**src/rtl/uart_rx.sv**
```systemverilog
// UART receiver: 2-flop synchronizer, oversampled bit recovery, optional parity,
// one stop bit. Good words are presented on a one-cycle DATA_VALID strobe; parity
// and stop-bit failures are reported as one-cycle PAR_ERR / STP_ERR pulses.
//
// Build option: define UART_RX_MAJORITY_VOTE_EN to take each bit as the majority
// of three samples around the bit centre (decisions move one cycle later).
module uart_rx #(
    parameter int unsigned WIDTH = 8
) (
    input  logic             CLK,
    input  logic             RST,
    input  logic             RX_IN,
    input  logic [5:0]       PRESCALE,
    input  logic             PAR_EN,
    input  logic             PAR_TYP,
    output logic [WIDTH-1:0] P_DATA,
    output logic             DATA_VALID,
    output logic             PAR_ERR,
    output logic             STP_ERR
);

    localparam int unsigned BitCntW = $clog2(WIDTH + 1);

    typedef enum logic [2:0] {
        StIdle,
        StStart,
        StData,
        StParity,
        StStop
    } state_e;

    // Synchronizer and line-history registers
    logic       rx_meta_q;
    logic       rx_s_q;
    logic [1:0] sync_vld_q;
    logic       armed_q;

    // FSM, counters and frame datapath
    state_e             state_q, state_d;
    logic [5:0]         edge_cnt_q, edge_cnt_d;
    logic [BitCntW-1:0] bit_cnt_q, bit_cnt_d;
    logic [5:0]         prescale_q, prescale_d;
    logic               par_en_q, par_en_d;
    logic               par_typ_q, par_typ_d;
    logic [WIDTH-1:0]   shift_q, shift_d;
    logic               par_bad_q, par_bad_d;

    // Registered outputs
    logic [WIDTH-1:0] p_data_q, p_data_d;
    logic             data_valid_q, data_valid_d;
    logic             par_err_q, par_err_d;
    logic             stp_err_q, stp_err_d;

    logic sample_pt;
    logic bit_end;
    logic bit_val;

`ifdef UART_RX_MAJORITY_VOTE_EN
    // rx_hist_q[0] holds phase P/2, rx_hist_q[1] phase P/2-1 when the vote is taken
    logic [1:0] rx_hist_q;

    // Two-deep history of the synchronized line for the majority vote
    always_ff @(posedge CLK) begin
        if (RST) begin
            rx_hist_q <= 2'b11;
        end else begin
            rx_hist_q <= {rx_hist_q[0], rx_s_q};
        end
    end

    assign sample_pt = (edge_cnt_q == ({1'b0, prescale_q[5:1]} + 6'd1));
    assign bit_val   = (rx_hist_q[1] & rx_hist_q[0]) | (rx_hist_q[1] & rx_s_q) |
                       (rx_hist_q[0] & rx_s_q);
`else
    assign sample_pt = (edge_cnt_q == {1'b0, prescale_q[5:1]});
    assign bit_val   = rx_s_q;
`endif

    assign bit_end = (edge_cnt_q == (prescale_q - 6'd1));

    // Synchronize RX_IN and arm start detection once a real idle-high level is seen
    always_ff @(posedge CLK) begin
        if (RST) begin
            rx_meta_q  <= 1'b1;
            rx_s_q     <= 1'b1;
            sync_vld_q <= 2'b00;
            armed_q    <= 1'b0;
        end else begin
            rx_meta_q  <= RX_IN;
            rx_s_q     <= rx_meta_q;
            sync_vld_q <= {sync_vld_q[0], 1'b1};
            // The reset value of the synchronizer is not a line sample, so it
            // must not arm the receiver.
            armed_q    <= armed_q | (rx_s_q & sync_vld_q[1]);
        end
    end

    // State, datapath and output registers
    always_ff @(posedge CLK) begin
        if (RST) begin
            state_q      <= StIdle;
            edge_cnt_q   <= '0;
            bit_cnt_q    <= '0;
            prescale_q   <= '0;
            par_en_q     <= 1'b0;
            par_typ_q    <= 1'b0;
            shift_q      <= '0;
            par_bad_q    <= 1'b0;
            p_data_q     <= '0;
            data_valid_q <= 1'b0;
            par_err_q    <= 1'b0;
            stp_err_q    <= 1'b0;
        end else begin
            state_q      <= state_d;
            edge_cnt_q   <= edge_cnt_d;
            bit_cnt_q    <= bit_cnt_d;
            prescale_q   <= prescale_d;
            par_en_q     <= par_en_d;
            par_typ_q    <= par_typ_d;
            shift_q      <= shift_d;
            par_bad_q    <= par_bad_d;
            p_data_q     <= p_data_d;
            data_valid_q <= data_valid_d;
            par_err_q    <= par_err_d;
            stp_err_q    <= stp_err_d;
        end
    end

    // Next-state logic: frame sequencing, bit sampling and result pulses
    always_comb begin
        state_d      = state_q;
        edge_cnt_d   = bit_end ? 6'd0 : edge_cnt_q + 6'd1;
        bit_cnt_d    = bit_cnt_q;
        prescale_d   = prescale_q;
        par_en_d     = par_en_q;
        par_typ_d    = par_typ_q;
        shift_d      = shift_q;
        par_bad_d    = par_bad_q;
        p_data_d     = p_data_q;
        data_valid_d = 1'b0;
        par_err_d    = 1'b0;
        stp_err_d    = 1'b0;

        unique case (state_q)
            StIdle: begin
                edge_cnt_d = 6'd0;
                if (!rx_s_q && armed_q) begin
                    // This cycle is phase 0 of the start bit.
                    state_d    = StStart;
                    edge_cnt_d = 6'd1;
                    bit_cnt_d  = '0;
                    par_bad_d  = 1'b0;
                    prescale_d = PRESCALE;
                    par_en_d   = PAR_EN;
                    par_typ_d  = PAR_TYP;
                end
            end
            StStart: begin
                if (sample_pt && bit_val) begin
                    state_d    = StIdle;
                    edge_cnt_d = 6'd0;
                end else if (bit_end) begin
                    state_d = StData;
                end
            end
            StData: begin
                if (sample_pt) begin
                    shift_d   = {bit_val, shift_q[WIDTH-1:1]};
                    bit_cnt_d = bit_cnt_q + BitCntW'(1);
                end
                if (bit_end && (bit_cnt_q == BitCntW'(WIDTH))) begin
                    state_d = par_en_q ? StParity : StStop;
                end
            end
            StParity: begin
                if (sample_pt && (bit_val != ((^shift_q) ^ par_typ_q))) begin
                    par_bad_d = 1'b1;
                end
                if (bit_end) begin
                    state_d = StStop;
                end
            end
            StStop: begin
                if (sample_pt) begin
                    // Leave immediately so a start edge later in this bit is caught.
                    state_d    = StIdle;
                    edge_cnt_d = 6'd0;
                    if (!par_bad_q && bit_val) begin
                        p_data_d     = shift_q;
                        data_valid_d = 1'b1;
                    end else begin
                        par_err_d = par_bad_q;
                        stp_err_d = !bit_val;
                    end
                end
            end
            default: begin
                state_d = StIdle;
            end
        endcase
    end

    assign P_DATA     = p_data_q;
    assign DATA_VALID = data_valid_q;
    assign PAR_ERR    = par_err_q;
    assign STP_ERR    = stp_err_q;

endmodule

```
**config.mk**
```make
export PLATFORM = asap7
export DESIGN_NAME = uart_rx
export DESIGN_NICKNAME = d
export VERILOG_FILES = /design/src/rtl/uart_rx.sv
export SDC_FILE = /design/constraint.sdc
export NUM_CORES = 1
export LEC_CHECK = 0
export BUFFER_PORTS_ARGS = -buffer_cell BUFx2_ASAP7_75t_R
export CAP_MARGIN = 20
export CORE_UTILIZATION = 50
export CORNER = TC
export DETAILED_ROUTE_END_ITERATION = 8
export GPL_TIMING_DRIVEN = 0
export PLACE_DENSITY = 0.73
export SYNTH_ARGS = -nofsm -noshare
export SYNTH_HDL_FRONTEND = slang
export SYNTH_SLANG_ARGS = --single-unit
```
**constraint.sdc**
```tcl
# times in ps, capacitances in fF
create_clock -name CLK -period 260 [get_ports CLK]
set_input_delay 13 -clock CLK [delete_from_list [all_inputs] [get_ports CLK]]
set_output_delay 13 -clock CLK [all_outputs]
set_load 1 [all_outputs]
```
==> reports/metrics.cfg, run 1 <==
[power_and_ir_drop]
leakage_nw = 47.2
vdd_ir_drop_max_mv = 2.56
total_power_w = 0.000369
powerDensity_nw_per_um2 = 8500

[critical_path]
max_stage_delay_ps = 60
critPathCapture = state_q[1]
cp_common_cell = OA211x2
crit_path_top_delay_cell = DFFHQNx1
crit_required_ps = 318
r2r-end = state_q[1]
r2r_slack_ps = -36
end_kind = flop
r2r-start = prescale_q[1]
critPathMaxFanout = 5
reg2regPathDepth = 7
worst_ep_arrival_time_ps = 353
crit_start = prescale_q[1]
path_cells = BUFx6f > XOR2x1 > AO21x1 > OR4x2 > OA211x2 > OA211x2 > AO221x2
path_class = reg -> reg
crit_path_start_kind = flop

[clock_tree]
clk_pin_slew_ps = 43
cts_buffer_depth = 2
numCtsBuffers = 5
cts_tree = built
clock_sinks = 46
clock_latency_ps = 57
htreeDepth = 2
cts-root-buf = BUFx2

[place]
placed_cells = 361
place_congestion = 0.545
post-dp-hpwl_um = 451
io_buffers = 21
dpl-instance-area_um2 = 39.7

[timing]
hold_violations = 0
post-route-min-period_ps = 296
slew_viol_final = 0
rsz0062_at_grt = yes
finalWorstSetupSlack_ps = -35.6
tns_ps = -644
period_share = 1.14
fin_skew_ps = 5.49
worst_slew_pin_slew_ps = 77.7
max_freq_mhz = 3380
setup_violations = 27
maxSlewHeadroom = 0.757

[logic_synthesis]
syn_avg_cell_area_um2 = 0.130
synth_fp_nets = 289
syn_inst = 278
synthArstFlopShare = 0
synth_area_um2 = 36.2
synth_top_flop_cell = DFFHQNx1
synth_cell_types = 34
synth_seq_cells = 46
seq_area_frac_synth = 0.371
synth_warnings = 1

[layout]
num_antenna_cells = 0
ff_latch_area_um2 = 13.4
n_fill_cell = 374
multiInputGateArea_um2 = 20.0
syn2layout_area_growth_pct = 20.1
fin_area_um2 = 43.4
drive_gt1_frac = 0.481
nets = 347
final_cells = 399

[floorplan]
die_x_um = 10.5
die_area_um2 = 110
dieHeight_um = 10.5
initial_core_util = 0.510
rows = 31
core_um2 = 71.0
ioPinCount = 22

[global_route]
grt.total_usage = 0.0727
grt_max_degree = 15
grt.busiest_layer = M2
grt_overflow = 0
use_m4 = 0.0228
grt_use_m2 = 0.174
grt_pass1_vias = 2387
use_m3 = 0.140
grt_pass1_wl_um = 1050

[route]
drt.antenna.violating_nets = 0
wl_m3_um = 292
drtPass1Iterations = 4
drt-m2-wl_um = 277
drt-initial-drc-count = 53
vias = 2537
drcViolationCount = 0
wl_um = 628
wl_per_cell_um = 1.57
wl_m4_um = 44
viasPerCell = 6.36

[status]
failed_checks = setup timing
status = complete, but fails checks

[min_path]
hp-class = in -> reg

[run]
maxCapViolCount = 0

cell usage in the layout, fill, tap and decap left out, types with 2 or more instances in the layout:
cell type,netlist,final
NAND2x1,18,18
DFFHQNx2,0,2
AND5x1,2,2
OR5x1,2,2
XNOR2x2,15,15
OR3x1,19,19
NOR2x1,6,5
XOR2x2,6,6
OR4x1,5,4
AND2x2,8,7
DFFHQNx1,46,44
OR2x2,16,16
AO21x1,8,8
BUFx3,3,17
OA21x2,6,6
BUFx6f,1,9
AOI21x1,7,7
AO221x1,2,2
AO22x1,2,2
OAI21x1,6,6
OR4x2,1,2
AND3x1,8,7
OA211x2,27,27
AOI211x1,4,4
BUFx2,10,45
INVx1,40,39
critical path: cells and delay by family, from the launching register on:
| family | cells | cell delay, ps |
|---|---|---|
| XOR/XNOR | 1 | 26 |
| AO/OA/AOI/OAI | 4 | 132 |
| AND/OR/NAND/NOR | 1 | 55 |
| flip-flops | 1 | 60 |
| buffers and inverters | 1 | 23 |
routing by layer:
metal | vias to the layer above | share of wire
M7 | - | 0
M5 | 0 | 0.021
M2 | 1367 | 0.44
M1 | 1059 | -
M3 | 97 | 0.46
M4 | 14 | 0.070
M6 | 0 | 0
worst min path at each step:
stage | depth (start not counted) | end | startpoint
finish | 3 | prescale_q[3] | PRESCALE[3]
global route | 3 | prescale_q[3] | PRESCALE[3]
CTS | 3 | prescale_q[0] | PRESCALE[0]
detailed placement | 2 | rx_meta_q | RX_IN
global placement | 2 | rx_meta_q | RX_IN
floorplan | 1 | rx_meta_q | RX_IN
cell usage after synthesis (5+ instances only):
master    number  area [um^2]
NOR2x1         6        0.525
OR3x1         19         1.66
OA211x2       27         3.15
OR2x2         16         1.40
XOR2x2         6        0.962
NAND2x1       18         1.57
AO21x1         8        0.700
DFFHQNx1      46         13.4
OA21x2         6        0.612
INVx1         40         1.75
OAI21x1        6        0.700
AND2x2         8        0.700
BUFx2         10        0.729
XNOR2x2       15         2.41
OR4x1          5        0.510
AND3x1         8        0.700
AOI21x1        7        0.816
where the power goes:
| group | internal, W | switching (W) |
|---|---|---|
| Clock | 0.0000420 | 0.0000703 |
| Combinational | 0.0000224 | 0.0000207 |
| Sequential | 0.000211 | 0.00000272 |
per-stage QoR:
stage,setup WS [ps],utilization,hold WS (ps)
after detailed placement,-43.9,0.560,39.4
after floorplan,-32.9,-,23.1
after global routing,-42.9,0.612,0.412
final,-35.6,0.612,4.37
after CTS,-35.3,0.603,3.05
after global placement,-44.6,0.560,39.5
area by class of cell:
cell class | count | area share
multi-input cells | 178 | 0.461
well taps | 62 | 0.0416
flip-flops and latches | 46 | 0.310
clock inverters | 1 | 0.00235
plain buffers | 14 | 0.0349
clock buffers | 7 | 0.0148
inverters | 40 | 0.0406
repair buffers | 51 | 0.0950
cells by family after synthesis:
| family | count (synthesis) | share of synthesized area |
|---|---|---|
| simple gates | 89 | 0.226 |
| xor+xnor | 23 | 0.103 |
| flops | 46 | 0.371 |
| buf+inv | 54 | 0.0798 |
| compound gates | 66 | 0.220 |
state kept, by name, summed over array words and instances (netlist names):
signal	cells
bit_val	1
bit_cnt_q	4
prescale_q	6
par_en_q	1
DATA_VALID	1
edge_cnt_q	6
state_q	3
shift_q	8
STP_ERR	1
P_DATA	8
par_bad_q	1
rx_meta_q	1
armed_q	1
PAR_ERR	1
par_typ_q	1
sync_vld_q	2
what timing repair did:
| item | in CTS | in global routing |
|---|---|---|
| hold buffers | 13 | 1 |
| hold endpoints to repair | 10 | 1 |
| endpoints found under the setup margin | 38 | 38 |
| gates resized for setup | 7 | 11 |
| gates cloned | 0 | 1 |
| setup buffers | 14 | 1 |
| pin swaps | 12 | 10 |
No activity file was read; power rests on OpenSTA's default activity.
==> run 2: changes to the inputs <==
--- a/config.mk
+++ b/config.mk
@@ -7,11 +7,10 @@
 export LEC_CHECK = 0
 export BUFFER_PORTS_ARGS = -buffer_cell BUFx2_ASAP7_75t_R
 export CAP_MARGIN = 20
-export CORE_UTILIZATION = 50
+export CORE_UTILIZATION = 40
 export CORNER = TC
 export DETAILED_ROUTE_END_ITERATION = 8
 export GPL_TIMING_DRIVEN = 0
-export PLACE_DENSITY = 0.73
 export SYNTH_ARGS = -nofsm -noshare
 export SYNTH_HDL_FRONTEND = slang
 export SYNTH_SLANG_ARGS = --single-unit
==> reports/metrics.cfg, run 2 (synthesis gave the netlist of run 1 again) <==
[timing]
slew_viol_final = 0  ; unchanged
finalWorstSetupSlack_ps = -35.3  ; was -35.6 ps
hold_violations = 0  ; unchanged
worst_slew_pin_slew_ps = 78.9  ; was 77.7 ps
holdWs_ps = 4.69  ; was 4.37 ps
maxSlewHeadroom = 0.753  ; was 0.757
period_share = 1.14  ; about the same
setup_violations = 36  ; was 27
max_freq_mhz = 3390  ; was 3380 MHz
fin_skew_ps = 5.96  ; was 5.49 ps
post-route-min-period_ps = 295  ; was 296 ps
rsz0062_at_grt = yes  ; unchanged

[floorplan]
rows = 34  ; was 31
ioPinCount = 22  ; unchanged
die_x_um = 11.5  ; was 10.5 um
initial_core_util = 0.417  ; was 0.510
core_um2 = 86.8  ; was 71.0 um^2
dieHeight_um = 11.5  ; was 10.5 um
die_area_um2 = 132  ; was 110 um^2

[route]
wl_per_cell_um = 1.66  ; was 1.57 um
viasPerCell = 6.27  ; was 6.36
vias = 2532  ; was 2537
wl_um = 672  ; was 628 um
drt-initial-drc-count = 21  ; was 53
drcViolationCount = 0  ; unchanged
drt.antenna.violating_nets = 0  ; unchanged
drtPass1Iterations = 4  ; unchanged

[layout]
final_cell_mix = BUFx2 (47), DFFHQNx1 (43), INVx1 (40), OA211x2 (27), OR3x1 (19)  ; was BUFx2 (45), DFFHQNx1 (44), INVx1 (39), OA211x2 (27), OR3x1 (19)
drive_gt1_frac = 0.485  ; was 0.481
nets = 346  ; was 347
num_antenna_cells = 0  ; unchanged
fin_area_um2 = 43.3  ; was 43.4 um^2
final_common_cell = BUFx2  ; unchanged
syn2layout_area_growth_pct = 19.8  ; was 20.1%

[status]
failed_checks = setup timing  ; unchanged
status = complete, but fails checks  ; unchanged

[clock_tree]
clock_sinks = 46  ; unchanged
clock_latency_ps = 57  ; about the same
numCtsBuffers = 5  ; unchanged
htreeDepth = 2  ; unchanged
cts-root-buf = BUFx2  ; unchanged
clk_pin_slew_ps = 44  ; was 43 ps
cts_buffer_depth = 2  ; unchanged
cts_tree = built  ; unchanged

[critical_path]
crit_path_start_kind = flop  ; unchanged
max_stage_delay_ps = 60  ; about the same
path_cells = BUFx6f > XOR2x1 > AO21x1 > OR4x2 > OA211x2 > OA211x2 > AO221x2  ; unchanged
worst_ep_arrival_time_ps = 353  ; about the same
crit_path_top_delay_cell = DFFHQNx1  ; unchanged
path_class = reg -> reg  ; unchanged
end_kind = flop  ; unchanged
cp_common_cell = OA211x2  ; unchanged
critPathMaxFanout = 5  ; unchanged
crit_required_ps = 318  ; about the same

[power_and_ir_drop]
p_seq_frac = 0.602  ; was 0.579
internal_power_w = 0.000263  ; was 0.000275 W
vdd_ir_drop_max_mv = 2.26  ; was 2.56 mV
power.share.combinational = 0.124  ; was 0.117
leakage_nw = 46.4  ; was 47.2 nW
swShare = 0.259  ; was 0.254
clockPowerShare = 0.274  ; was 0.304
powerDensity_nw_per_um2 = 8200  ; was 8500 nW/um^2
power.switching_w = 0.0000920  ; was 0.0000936 W

[global_route]
grt_pass1_vias = 2336  ; was 2387
grt.total_usage = 0.0622  ; was 0.0727
grt_overflow = 0  ; unchanged
grt_max_degree = 14  ; was 15
grt_pass1_wl_um = 1080  ; was 1050 um

[place]
dp_slack_ps = -46.3  ; was -43.9 ps
io_buffers = 21  ; unchanged
dpl-instance-area_um2 = 39.9  ; was 39.7 um^2
post-dp-hpwl_um = 476  ; was 451 um
place_congestion = 0.538  ; was 0.545

[min_path]
hp-class = in -> reg  ; unchanged

[run]
maxCapViolCount = 0  ; unchanged

-- run 2: power by group through the flow --
stage               Clock [W]  Sequential, W  Combinational (W)
floorplan                   0       0.000223          0.0000306
global placement            0       0.000224          0.0000370
detailed placement          0       0.000224          0.0000371
CTS                 0.0000999       0.000214          0.0000436
global route         0.000104       0.000214          0.0000462
finish              0.0000972       0.000214          0.0000441
-- run 2: path summary, 6_finish.rpt --
| kind | startpoint | endpoint | slack [ps] | cells after the start |
|---|---|---|---|---|
| setup / recovery | prescale_q[1] | state_q[1] | -35 | 7 |
| hold / removal | RX_IN | rx_meta_q | 5 | 4 |
| setup reg to reg | prescale_q[1] | state_q[1] | -35 | 7 |
| hold reg to reg | rx_meta_q | bit_val | 46 | 1 |
-- run 2: worst max-delay path: cells and delay by family, from the launching register on --
family | cells | cell delay [ps]
AOI/OAI and AO/OA | 4 | 132
DFF | 1 | 60
and+or+nand+nor | 1 | 55
xor gates and xnor gates | 1 | 26
buffers and inverters | 1 | 23
-- run 2: cell type report --
type	count	area, um^2
Buffer	14	1.40
Timing Repair Buffer	50	4.05
Fill cell	452	43.4
Clock buffer	7	0.510
Clock inverter	1	0.0729
Tap cell	68	1.98
Multi-Input combinational cell	178	20.1
Sequential cell	46	13.5
Inverter	40	1.75
-- run 2: timing repair --
action | 4_1_cts | 5_1_grt
setup buffers | 14 | 1
gates resized for setup | 9 | 7
pin swaps | 15 | 8
setup endpoints to repair | 38 | 37
gates cloned | 0 | 1
hold buffers | 13 | 0
endpoints found under the hold margin | 11 | 0
-- run 2: stage by stage --
stage          cells  utilization  total power (W)  TNS [ps]
5_1_grt          404        0.499         0.000365      -971
3_3_place_gp     367        0.460         0.000261      -939
2_1_floorplan    278            -         0.000254      -340
4_1_cts          402        0.495         0.000357      -680
3_5_place_dp     367        0.460         0.000261      -925
6_report         404        0.499         0.000355      -698
-- run 2: routing by layer --
metal	track usage	part of all wire	vias to the layer above	routed length, um
M1	-	-	1057	-
M2	0.151	0.45	1348	301
M3	0.121	0.47	108	313
M4	0.0161	0.064	19	43
M5	0.0142	0.019	0	13
M6	0	0	0	0
M7	0	0	-	0
